## src/rtl/restoring_divider.sv

```systemverilog
// Sequential unsigned restoring divider: one shift-subtract step per clock,
// divisor loaded from the shared switch bus, dividend applied with Run.
module restoring_divider #(
  parameter int WIDTH = 8
) (
  input  logic             Clk,
  input  logic             Reset,
  input  logic             ClearA_LoadB,
  input  logic             Run,
  input  logic [WIDTH-1:0] Din,
  output logic [WIDTH-1:0] Quotient,
  output logic [WIDTH-1:0] Remainder,
  output logic [WIDTH-1:0] Divisor,
  output logic             Busy,
  output logic             Done,
  output logic             DivByZero,
  output logic [1:0]       States
);

  localparam int CW = (WIDTH > 1) ? $clog2(WIDTH) : 1;
  localparam logic [CW-1:0] LAST = CW'(WIDTH - 1);

  typedef enum logic [1:0] {
    IDLE = 2'b00,
    CALC = 2'b01,
    DONE = 2'b10
  } state_t;

  state_t            state;
  logic [WIDTH-1:0]  q, r, d;
  logic [CW-1:0]     cnt;
  logic              dbz;
  logic [WIDTH:0]    trial;

  // Shift the next dividend bit into R and try subtracting D; the borrow bit
  // decides between keeping the difference and restoring the shifted R.
  assign trial = {r, q[WIDTH-1]} - {1'b0, d};

  always_ff @(posedge Clk or posedge Reset) begin
    if (Reset) begin
      state <= IDLE;
      q     <= '0;
      r     <= '0;
      d     <= '0;
      cnt   <= '0;
      dbz   <= 1'b0;
    end else begin
      case (state)
        IDLE: begin
          if (ClearA_LoadB) begin
            d   <= Din;
            q   <= '0;
            r   <= '0;
            dbz <= 1'b0;
          end else if (Run) begin
            if (d != '0) begin
              q     <= Din;
              r     <= '0;
              cnt   <= '0;
              dbz   <= 1'b0;
              state <= CALC;
            end else begin
              q     <= '1;
              r     <= Din;
              dbz   <= 1'b1;
              state <= DONE;
            end
          end
        end
        CALC: begin
          if (!trial[WIDTH]) begin
            r <= trial[WIDTH-1:0];
            q <= {q[WIDTH-2:0], 1'b1};
          end else begin
            r <= {r[WIDTH-2:0], q[WIDTH-1]};
            q <= {q[WIDTH-2:0], 1'b0};
          end
          cnt <= cnt + 1'b1;
          if (cnt == LAST) state <= DONE;
        end
        DONE: begin
          // Holding Run keeps us here so a held button never restarts.
          if (!Run) state <= IDLE;
        end
        default: state <= IDLE;
      endcase
    end
  end

  assign Quotient  = q;
  assign Remainder = r;
  assign Divisor   = d;
  assign Busy      = (state == CALC);
  assign Done      = (state == DONE);
  assign DivByZero = dbz;
  assign States    = state;

endmodule

```

## config.mk

```make
export PLATFORM = ihp-sg13g2
export DESIGN_NAME = restoring_divider
export DESIGN_NICKNAME = d
export VERILOG_FILES = /design/src/rtl/restoring_divider.sv
export SDC_FILE = /design/constraint.sdc
export NUM_CORES = 1
export LEC_CHECK = 0
export BUFFER_PORTS_ARGS = -buffer_cell sg13g2_buf_2
export CORE_MARGIN = 22
export CORE_UTILIZATION = 61
export DETAILED_ROUTE_END_ITERATION = 8
export PLACE_DENSITY = 0.84
export SETUP_SLACK_MARGIN = 0.2
export SLEW_MARGIN = 20
export SYNTH_ARGS = -nofsm -noshare
export SYNTH_HDL_FRONTEND = slang
export SYNTH_SLANG_ARGS = --single-unit
```

## constraint.sdc

```tcl
create_clock -name Clk -period 5.1 [get_ports Clk]
set_clock_uncertainty 0.15 [all_clocks]
set_input_delay 0.51 -clock Clk [delete_from_list [all_inputs] [get_ports Clk]]
set_output_delay 0.51 -clock Clk [all_outputs]
set_load 0.01 [all_outputs]
```

## ihp-sg13g2_excerpts/config.mk

```make
# Excerpt of ihp-sg13g2/config.mk
# The design's config.mk overrides what is set with ?=.
export DONT_USE_CELLS += \
sg13g2_lgcp_1 \
sg13g2_sighold \
sg13g2_slgcp_1 \
sg13g2_dfrbp_2
export IO_PLACER_V ?= Metal2
export IO_PLACER_H ?= Metal3
export MIN_ROUTING_LAYER    ?= Metal2
export MAX_ROUTING_LAYER    ?= Metal5
```

## ihp-sg13g2_excerpts/tech.lef

```lef
# Excerpt of ihp-sg13g2/lef/sg13g2_tech.lef
LAYER Metal2
  TYPE ROUTING ;
  DIRECTION VERTICAL ;
  PITCH 0.48 ;
  WIDTH 0.20 ;
END Metal2
LAYER Metal3
  TYPE ROUTING ;
  DIRECTION HORIZONTAL ;
  PITCH 0.42 ;
  WIDTH 0.20 ;
END Metal3
LAYER Metal4
  TYPE ROUTING ;
  DIRECTION VERTICAL ;
  PITCH 0.48 ;
  WIDTH 0.20 ;
END Metal4
LAYER Metal5
  TYPE ROUTING ;
  DIRECTION HORIZONTAL ;
  PITCH 0.42 ;
  WIDTH 0.20 ;
END Metal5
# Excerpt of ihp-sg13g2/lef/sg13g2_stdcell.lef
SITE CoreSite
  CLASS CORE ;
  SIZE 0.48 BY 3.78 ;
END CoreSite
```

## ihp-sg13g2_excerpts/setRC.tcl

```tcl
# Excerpt of ihp-sg13g2/setRC.tcl
# Resistance in kohm and capacitance in pF, per um of wire. Final timing uses extracted values instead.
set_layer_rc -layer Metal2 -resistance 2.53519E-03 -capacitance 1.69121E-04
set_layer_rc -layer Metal3 -resistance 1.54329E-03 -capacitance 1.82832E-04
set_layer_rc -layer Metal4 -resistance 6.31424E-04 -capacitance 1.66454E-04
set_layer_rc -layer Metal5 -resistance 6.84051E-04 -capacitance 8.57431E-05
set_wire_rc -signal -resistance 2.07259E-03 -capacitance 1.73072E-04
set_wire_rc -clock -resistance 2.48603E-03 -capacitance 1.44812E-04
```

## ihp-sg13g2_excerpts/cells.lib

```liberty
/* An excerpt, not the whole library; the values are those that the flow read. Cells: for some kinds
   of gate, the type with the most instances after synthesis. It also covers part of the worst setup
   path after layout. Delay tables are given for some arcs of that path, cut to the rows and columns
   near its slews and loads. Of an arc's conditions, only those that set its delay on the path are
   kept. Everything else is left out. */
/* ihp-sg13g2/lib/sg13g2_stdcell_typ_1p20V_25C.lib */
library (sg13g2_stdcell_typ_1p20V_25C) {
  delay_model : table_lookup;
  capacitive_load_unit (1,pf);
  leakage_power_unit : "1pW";
  time_unit : "1ns";
  voltage_unit : "1V";
  nom_temperature : 25;
  nom_voltage : 1.2;
  operating_conditions (sg13g2_stdcell_typ_1p20V_25C) {
    process : 1;
    temperature : 25;
    voltage : 1.2;
  }
  lu_table_template (TIMING_DELAY_7x7ds1) {
    variable_1 : input_net_transition;
    variable_2 : total_output_net_capacitance;
  }
  cell (sg13g2_a221oi_1) {
    area : 14.5152;
    pin (Y) {
      direction : "output";
      function : "!((A1*A2)+(B1*B2)+C1)";
      timing () {
        related_pin : "B2";
        timing_sense : negative_unate;
        timing_type : combinational;
        when : "(A1 * !A2 * B1 * !C1)";
        cell_fall (TIMING_DELAY_7x7ds1) {
          index_1 ("0.174, 0.3294");
          index_2 ("0.001, 0.0234");
          values ( \
            "0.100425, 0.214726", \
            "0.129374, 0.268733" \
          );
        }
      }
    }
    pin (A1) {
      direction : "input";
      capacitance : 0.00296655;
      rise_capacitance : 0.00294125;
      fall_capacitance : 0.00299185;
    }
    pin (A2) {
      direction : "input";
      capacitance : 0.00300247;
      rise_capacitance : 0.00305076;
      fall_capacitance : 0.00295419;
    }
    pin (B1) {
      direction : "input";
      capacitance : 0.00292453;
      rise_capacitance : 0.00291621;
      fall_capacitance : 0.00293285;
    }
    pin (B2) {
      direction : "input";
      capacitance : 0.00302059;
      rise_capacitance : 0.00308525;
      fall_capacitance : 0.00295594;
    }
    pin (C1) {
      direction : "input";
      capacitance : 0.0028559;
      rise_capacitance : 0.00293337;
      fall_capacitance : 0.00277843;
    }
  }
  cell (sg13g2_a22oi_1) {
    area : 10.8486;
    cell_leakage_power : 138.865;
    pin (Y) {
      direction : "output";
      function : "!((A1*A2)+(B1*B2))";
    }
    pin (A1) {
      direction : "input";
      capacitance : 0.00310361;
      rise_capacitance : 0.00308057;
      fall_capacitance : 0.00312665;
    }
    pin (A2) {
      direction : "input";
      capacitance : 0.00309569;
      rise_capacitance : 0.00314706;
      fall_capacitance : 0.00304433;
    }
    pin (B1) {
      direction : "input";
      capacitance : 0.00303787;
      rise_capacitance : 0.00317505;
      fall_capacitance : 0.0029007;
    }
    pin (B2) {
      direction : "input";
      capacitance : 0.00301539;
      rise_capacitance : 0.00307879;
      fall_capacitance : 0.002952;
    }
  }
  cell (sg13g2_and3_1) {
    area : 12.7008;
    pin (X) {
      direction : "output";
      function : "(A*B*C)";
      timing () {
        related_pin : "C";
        timing_sense : positive_unate;
        timing_type : combinational;
        cell_fall (TIMING_DELAY_7x7ds1) {
          index_1 ("0.0966, 0.174");
          index_2 ("0.001, 0.0234, 0.039");
          values ( \
            "0.107598, 0.167, 0.202496", \
            "0.133672, 0.194448, 0.230026" \
          );
        }
      }
    }
    pin (A) {
      direction : "input";
      capacitance : 0.00253572;
      rise_capacitance : 0.0025286;
      fall_capacitance : 0.00254283;
    }
    pin (B) {
      direction : "input";
      capacitance : 0.00251441;
      rise_capacitance : 0.00255653;
      fall_capacitance : 0.00247229;
    }
    pin (C) {
      direction : "input";
      capacitance : 0.00252248;
      rise_capacitance : 0.00257661;
      fall_capacitance : 0.00246835;
    }
  }
  cell (sg13g2_buf_1) {
    area : 7.2576;
    pin (X) {
      direction : "output";
      function : "A";
      timing () {
        related_pin : "A";
        timing_sense : positive_unate;
        timing_type : combinational;
        cell_rise (TIMING_DELAY_7x7ds1) {
          index_1 ("0.174, 0.3294");
          index_2 ("0.001, 0.0234, 0.039");
          values ( \
            "0.103788, 0.170779, 0.214343", \
            "0.132908, 0.202704, 0.246186" \
          );
        }
      }
    }
    pin (A) {
      direction : "input";
      capacitance : 0.00226339;
      rise_capacitance : 0.00229273;
      fall_capacitance : 0.00223405;
    }
  }
  cell (sg13g2_dfrbpq_1) {
    area : 48.9888;
    cell_leakage_power : 510.516;
    pin (Q) {
      direction : "output";
      function : "IQ";
      timing () {
        related_pin : "CLK";
        timing_sense : non_unate;
        timing_type : rising_edge;
        cell_rise (TIMING_DELAY_7x7ds1) {
          index_1 ("0.0186, 0.0966, 0.174");
          index_2 ("0.0234, 0.039, 0.0648");
          values ( \
            "0.221556, 0.264872, 0.336742", \
            "0.259702, 0.303134, 0.374646", \
            "0.28525, 0.328671, 0.400172" \
          );
        }
      }
    }
    pin (CLK) {
      direction : "input";
      capacitance : 0.00276968;
      rise_capacitance : 0.00296935;
      fall_capacitance : 0.00253673;
    }
    pin (D) {
      direction : "input";
      capacitance : 0.00141962;
      rise_capacitance : 0.00140953;
      fall_capacitance : 0.00142972;
    }
    pin (RESET_B) {
      direction : "input";
      capacitance : 0.00508666;
      rise_capacitance : 0.00509659;
      fall_capacitance : 0.00507838;
    }
    ff (IQ,IQN) {
      clear : "RESET_B'";
      clocked_on : "CLK";
      next_state : "D";
    }
  }
  cell (sg13g2_inv_1) {
    area : 5.4432;
    cell_leakage_power : 63.0032;
    pin (Y) {
      direction : "output";
      function : "!(A)";
    }
    pin (A) {
      direction : "input";
      capacitance : 0.00286745;
      rise_capacitance : 0.0029192;
      fall_capacitance : 0.00281571;
    }
  }
  cell (sg13g2_nand3b_1) {
    area : 12.7008;
    pin (Y) {
      direction : "output";
      function : "!(!A_N*B*C)";
      timing () {
        related_pin : "B";
        timing_sense : negative_unate;
        timing_type : combinational;
        cell_fall (TIMING_DELAY_7x7ds1) {
          index_1 ("0.0186, 0.0966, 0.174, 0.3294");
          index_2 ("0.001, 0.0234");
          values ( \
            "0.0562315, 0.19242", \
            "0.0810279, 0.225939", \
            "0.0980159, 0.25704", \
            "0.121287, 0.31072" \
          );
        }
      }
    }
    pin (A_N) {
      direction : "input";
      capacitance : 0.00222256;
      rise_capacitance : 0.00225252;
      fall_capacitance : 0.00219259;
    }
    pin (B) {
      direction : "input";
      capacitance : 0.00297309;
      rise_capacitance : 0.00307879;
      fall_capacitance : 0.00286738;
    }
    pin (C) {
      direction : "input";
      capacitance : 0.00298984;
      rise_capacitance : 0.00311115;
      fall_capacitance : 0.00286853;
    }
  }
  cell (sg13g2_o21ai_1) {
    area : 9.072;
    cell_leakage_power : 126.64;
    pin (Y) {
      direction : "output";
      function : "!((A1+A2)*B1)";
    }
    pin (A1) {
      direction : "input";
      capacitance : 0.00337155;
      rise_capacitance : 0.00346418;
      fall_capacitance : 0.00327892;
    }
    pin (A2) {
      direction : "input";
      capacitance : 0.0033406;
      rise_capacitance : 0.00352754;
      fall_capacitance : 0.00315366;
    }
    pin (B1) {
      direction : "input";
      capacitance : 0.00320963;
      rise_capacitance : 0.00329962;
      fall_capacitance : 0.00311964;
    }
  }
  cell (sg13g2_or4_1) {
    area : 14.5152;
    pin (X) {
      direction : "output";
      function : "(A+B+C+D)";
      timing () {
        related_pin : "C";
        timing_sense : positive_unate;
        timing_type : combinational;
        cell_rise (TIMING_DELAY_7x7ds1) {
          index_1 ("0.0186, 0.0966, 0.174, 0.3294");
          index_2 ("0.001, 0.0234");
          values ( \
            "0.0632132, 0.130249", \
            "0.102769, 0.170499", \
            "0.128953, 0.197958", \
            "0.166645, 0.238558" \
          );
        }
      }
    }
    pin (A) {
      direction : "input";
      capacitance : 0.00258785;
      rise_capacitance : 0.00260102;
      fall_capacitance : 0.00257468;
    }
    pin (B) {
      direction : "input";
      capacitance : 0.00249715;
      rise_capacitance : 0.00253225;
      fall_capacitance : 0.00246206;
    }
    pin (C) {
      direction : "input";
      capacitance : 0.00246439;
      rise_capacitance : 0.00251537;
      fall_capacitance : 0.00241342;
    }
    pin (D) {
      direction : "input";
      capacitance : 0.00238229;
      rise_capacitance : 0.00248657;
      fall_capacitance : 0.00227801;
    }
  }
}
```

* Cells and area after synthesis, for the excerpt's cell types
** Instances and area
- dfrbpq_1 :: count 30, area of all instances 1469.7 um^2
- a22oi_1 :: count 23, area of all instances 249.5 um^2
- inv_1 :: count 22, area of all instances 119.8 um^2
- o21ai_1 :: count 17, area of all instances 154.2 um^2
- a221oi_1 :: count 9, area of all instances 130.6 um^2
- or4_1 :: count 5, area of all instances 72.6 um^2
- buf_1 :: count 4, area of all instances 29.0 um^2
- and3_1 :: count 3, area of all instances 38.1 um^2
- nand3b_1 :: count 2, area of all instances 25.4 um^2
- types not in the excerpt (23) :: count 131, area of all instances 1384.4 um^2
- total :: count 246, area of all instances 3673.3 um^2

* Slew, load and delay along the final worst setup path
Loads are pin plus wire capacitance. Wire resistance can move a delay away from a plain table lookup.
** Launch
- Path type :: reg-to-reg
- Launch clock arrival :: 0.2114 ns
** Arc by arc
- dfrbpq_1 :: arc CLK -> Q, edges rise -> rise, input wire delay 0.0000 ns, slew at the input 0.0344 ns, fanout 8, output load 0.0397 pF, arc delay 0.2744 ns, output arrival 0.4859 ns
- nand3b_1 :: arc B -> Y, edges rise -> fall, input wire delay 0.0003 ns, slew at the input 0.1660 ns, fanout 4, output load 0.0143 pF, arc delay 0.1896 ns, output arrival 0.6758 ns
- and3_1 :: arc C -> X, edges fall -> fall, input wire delay 0.0001 ns, slew at the input 0.1519 ns, fanout 1, output load 0.0036 pF, arc delay 0.1332 ns, output arrival 0.8092 ns
- a221oi_1 :: arc B2 -> Y, edges fall -> rise, input wire delay 0.0000 ns, slew at the input 0.0270 ns, fanout 2, output load 0.0136 pF, arc delay 0.2223 ns, output arrival 1.0316 ns
- a221oi_1 :: arc B2 -> Y, edges rise -> fall, input wire delay 0.0002 ns, slew at the input 0.2278 ns, fanout 4, output load 0.0171 pF, arc delay 0.1990 ns, output arrival 1.2307 ns
- xnor2_1 :: arc B -> Y, edges fall -> rise, input wire delay 0.0001 ns, slew at the input 0.1508 ns, fanout 6, output load 0.0300 pF, arc delay 0.2784 ns, output arrival 1.5092 ns
- buf_1 :: arc A -> X, edges rise -> rise, input wire delay 0.0004 ns, slew at the input 0.2942 ns, fanout 8, output load 0.0335 pF, arc delay 0.2235 ns, output arrival 1.7331 ns
- or4_1 :: arc C -> X, edges rise -> rise, input wire delay 0.0003 ns, slew at the input 0.1434 ns, fanout 1, output load 0.0055 pF, arc delay 0.1324 ns, output arrival 1.8658 ns
- nand4_1 :: arc C -> Y, edges rise -> fall, input wire delay 0.0001 ns, slew at the input 0.0379 ns, fanout 1, output load 0.0044 pF, arc delay 0.1124 ns, output arrival 1.9783 ns
** End of the path
- Data arrival time :: 1.9783 ns
- Required time :: 5.0256 ns
- Slack :: 3.0473 ns

==> reports/qor.tcl <==
set qor(setup_violations) 0
set qor(regToRegSetupSlack_ns) 3.05
set qor(layout_worst_path_cycle_share) 0.402
set qor(design_power_total_w) 0.00139
set qor(n_antenna_cell) 0
set qor(clk_path_buf_depth) 2
set qor(grt_pass1_vias) 2027
set qor(num_vias) 2080
set qor(h-tree-depth) 3
set qor(cts.clk_slew.worst_paths_ns) 0.03
set qor(synth_flop_cell) {sg13g2_dfrbpq_1}
set qor(yosysSeqAreaShare) 0.400
set qor(power_density_mw_per_mm2) 331
set qor(gr-max-usage-layer) {Metal2}
set qor(synth.cell_area_mm2) 0.00367
set qor(crit_chain) {nand3b_1 -> and3_1 -> a221oi_1 -> a221oi_1 -> xnor2_1 -> buf_1 -> or4_1 -> nand4_1}
set qor(postSynthRegisterBits) 30
set qor(first_pass_grt_wire_length_mm) 12.7
set qor(timing.critical_path.buf_inv) 1
set qor(dpl-instance-area_mm2) 0.00405
set qor(dominant_cell_by_count_in_the_synthesized_netlist) {sg13g2_dfrbpq_1}
set qor(total_switching_power_w) 0.000514
set qor(drtIter0Drc) 147
set qor(min_to) {Quotient[4]}
set qor(outcome) {finished, final reports clean}
set qor(placement.io_buffers) 40
set qor(drt_pass1_iterations) 4
set qor(required_ns) 5.03
set qor(slew_headroom) 0.737
set qor(static-leakage-power_nw) 124
set qor(cell_depth_of_the_worst_setup_path) 8
set qor(regArea_mm2) 0.00147
set qor(design.die.area_mm2) 0.0148
set qor(die_width_um) 122
set qor(area_growth_pct) 14.1
set qor(numClockSinks) 30
set qor(floorplan.initialDensity) 0.629
set qor(cts_setup_buffers) 0
set qor(detail-route-antenna-nets) 0
set qor(global_route.usage.metal4) 0
set qor(worst-r2r-cell-count) 8
set qor(tap_cells) 0
set qor(layout.nets) 316
set qor(vdd_ir_drop_max_v) 0.00222
set qor(grt_start_max_net_pins) 9
set qor(io_pins) 41
set qor(min_delay_path_depth) 2
set qor(routed_length_per_instance_um) 26.1
set qor(crit-reg2reg-capture) {Remainder[2]}
set qor(post-route-min-period_ns) 2.05
set qor(clkLatencyLatePin_ns) 0.21
set qor(finalNonFillerCells) 304
set qor(cts_hold_repair.buffers) 0
set qor(place_congestion) 0.520
set qor(rsz0062_at_grt) {no}
set qor(cts_tree) {done}
set qor(setup-tns-final_ns) 0
set qor(drt-vias-per-instance) 6.84
set qor(synth_largest_type_area_fraction) 0.400
set qor(worst_ep_arrival_time_ns) 1.98
set qor(sw_frac_of_total) 0.371
set qor(worst-setup-path-type) {flip-flop to flip-flop}
set qor(synth_common_cells) {sg13g2_dfrbpq_1 (30), sg13g2_a22oi_1 (23), sg13g2_inv_1 (22), sg13g2_o21ai_1 (17), sg13g2_nand2b_1 (14)}
set qor(grt_util_metal2) 0.213
set qor(num_rows) 20
set qor(utilization) 0.717
set qor(grt_use_total) 0.0783
set qor(synth.net_count) 258
set qor(critical-path-top-cell-by-count) {sg13g2_a221oi_1}
set qor(drive_above_1_share) 0.188
set qor(p_seq_frac) 0.420
set qor(detail_route.drc_violations) 0
set qor(hold_viol) 0
set qor(core-area_mm2) 0.00584
set qor(yosys-top-cells-area) {sg13g2_dfrbpq_1 (40%), sg13g2_a22oi_1 (6.8%), sg13g2_mux2_1 (4.4%)}
set qor(maxClockFrequency_mhz) 487
set qor(maxSlewViolCount) 0
set qor(antenna_found_initial) 0
set qor(cp_top_family) {simple AND/OR/NAND/NOR gates}
set qor(gr-total-overflow) 0
set qor(cp_slowest_cell) {sg13g2_xnor2_1}
set qor(ys_warn_count) 1
set qor(combined_area_of_the_multi_input_logic_cells_mm2) 0.00197
set qor(fanout_violations) 0
set qor(worstHoldStart) {Quotient[4]}
set qor(tritoncts.num_buffers) 9
set qor(clock_tree.root_cell) {sg13g2_buf_4}
set qor(power.share.clock) 0.085
set qor(hpwlAfterDp_mm) 6.24
set qor(post_cts_resized) 0
set qor(fin_area_mm2) 0.00419
set qor(post-place-cells) 293
set qor(detail_route.wirelength_mm) 7.92
set qor(critical-path-max-stage-delay_ns) 0.28
set qor(holdCritPathClass) {flip-flop to flip-flop}
set qor(syn_inst) 246
set qor(synth_top_area_cell) {sg13g2_dfrbpq_1}
set qor(worst_setup_path_start_kind) {flip-flop}
set qor(worst_r2r_startpoint) {Divisor[1]}
set qor(worst_pin_slew_ns) 0.658
set qor(synth_cell_type_count) 32
set qor(worstSetupEndpointType) {flip-flop}
set qor(cell_internal_pwr_w) 0.000871
set qor(layout.filler_cells) 299
set qor(avgSynthCellArea_um2) 14.9
set qor(die_y_um) 122
set qor(metal3_usage) 0.113
set qor(timing.max_cap.violations) 0
set qor(p_comb_frac) 0.495
set qor(critical_path.max_fanout) 8
## logic make-up (layout without fill, tap and decap cells)
logic type	Yosys count	after routing	share of synthesized area
simple gates	101	101	0.270
compound gates	65	65	0.189
buf+inv	33	91	0.0647
flops	30	30	0.400
mux	9	9	0.0445
xor+xnor	8	8	0.0316
## layout make-up
class / count / share of cell area
Inverter: 22 / 0.0286
Multi-Input combinational cell: 183 / 0.469
Clock inverter: 2 / 0.00260
Clock buffer: 9 / 0.0312
Sequential cell: 30 / 0.351
Timing Repair Buffer: 58 / 0.118
## layer usage
metal   vias to the layer above  wire (um)  share of wire
Metal1                     1037          -              -
Metal2                      971       4270           0.54
Metal3                       67       3270           0.41
Metal4                        5        322          0.041
Metal5                        -         57         0.0072
## power by group through the flow
stage,registers [W],logic (W),clock network (W)
after detailed placement,0.000585,0.000677,0
after CTS,0.000582,0.000685,0.000121
final,0.000582,0.000686,0.000118
after floorplan,0.000582,0.000484,0
after global routing,0.000598,0.000758,0.000130
after global placement,0.000581,0.000655,0
## stage by stage
stage	worst slack (ns)	hold slack (ns)
after floorplan	3.30	0.136
after global placement	3.20	0.137
after detailed placement	3.07	0.152
after CTS	3.07	0.161
after global routing	2.82	0.185
final	3.05	0.158
## how the worst max path moves through the flow
stage                 startpoint      endpoint  slack, ns
finish                Divisor[1]  Remainder[2]       3.05
global route          Divisor[1]  Remainder[2]       2.82
CTS                   Divisor[1]  Remainder[2]       3.07
detailed placement    Divisor[1]  Remainder[2]       3.07
global placement    ClearA_LoadB  Remainder[5]       3.20
floorplan                    Run  Remainder[5]       3.30
## tightest hold or removal path, delay by kind of cell, from the launching register on
kind / cells / cell delay, ns
flops: 1 / 0.19
buf+inv: 1 / 0.04
compound gates: 1 / 0.04
## state kept, by name, summed over array words and instances, names as in the netlist
register   flops
Quotient       8
Divisor        8
cnt            3
DivByZero      1
States         2
Remainder      8
## cell usage in the layout, fill, tap and decap left out
cell and n:
sg13g2_nand3b_1 2, sg13g2_nand4_1 8, sg13g2_nor4_1 6, sg13g2_a21o_1 4
sg13g2_and3_1 3, sg13g2_a22oi_1 23, sg13g2_or4_1 5, sg13g2_buf_2 40
sg13g2_buf_4 9, sg13g2_xnor2_1 7, sg13g2_o21ai_1 17, sg13g2_nand2_1 11
sg13g2_a221oi_1 9, sg13g2_nor2_1 10, sg13g2_dfrbpq_1 30, sg13g2_nand2_2 1
sg13g2_nor3_1 4, sg13g2_or2_1 4, sg13g2_and4_1 1, sg13g2_nand3_1 13
sg13g2_nand2b_1 14, sg13g2_a21oi_1 12, sg13g2_nor2b_2 3, sg13g2_inv_1 24
sg13g2_nand2b_2 2, sg13g2_and2_1 5, sg13g2_nor2b_1 7, sg13g2_or4_2 2
sg13g2_xor2_1 1, sg13g2_buf_1 18, sg13g2_mux2_1 9
No activity file was read; power rests on OpenSTA's default activity.
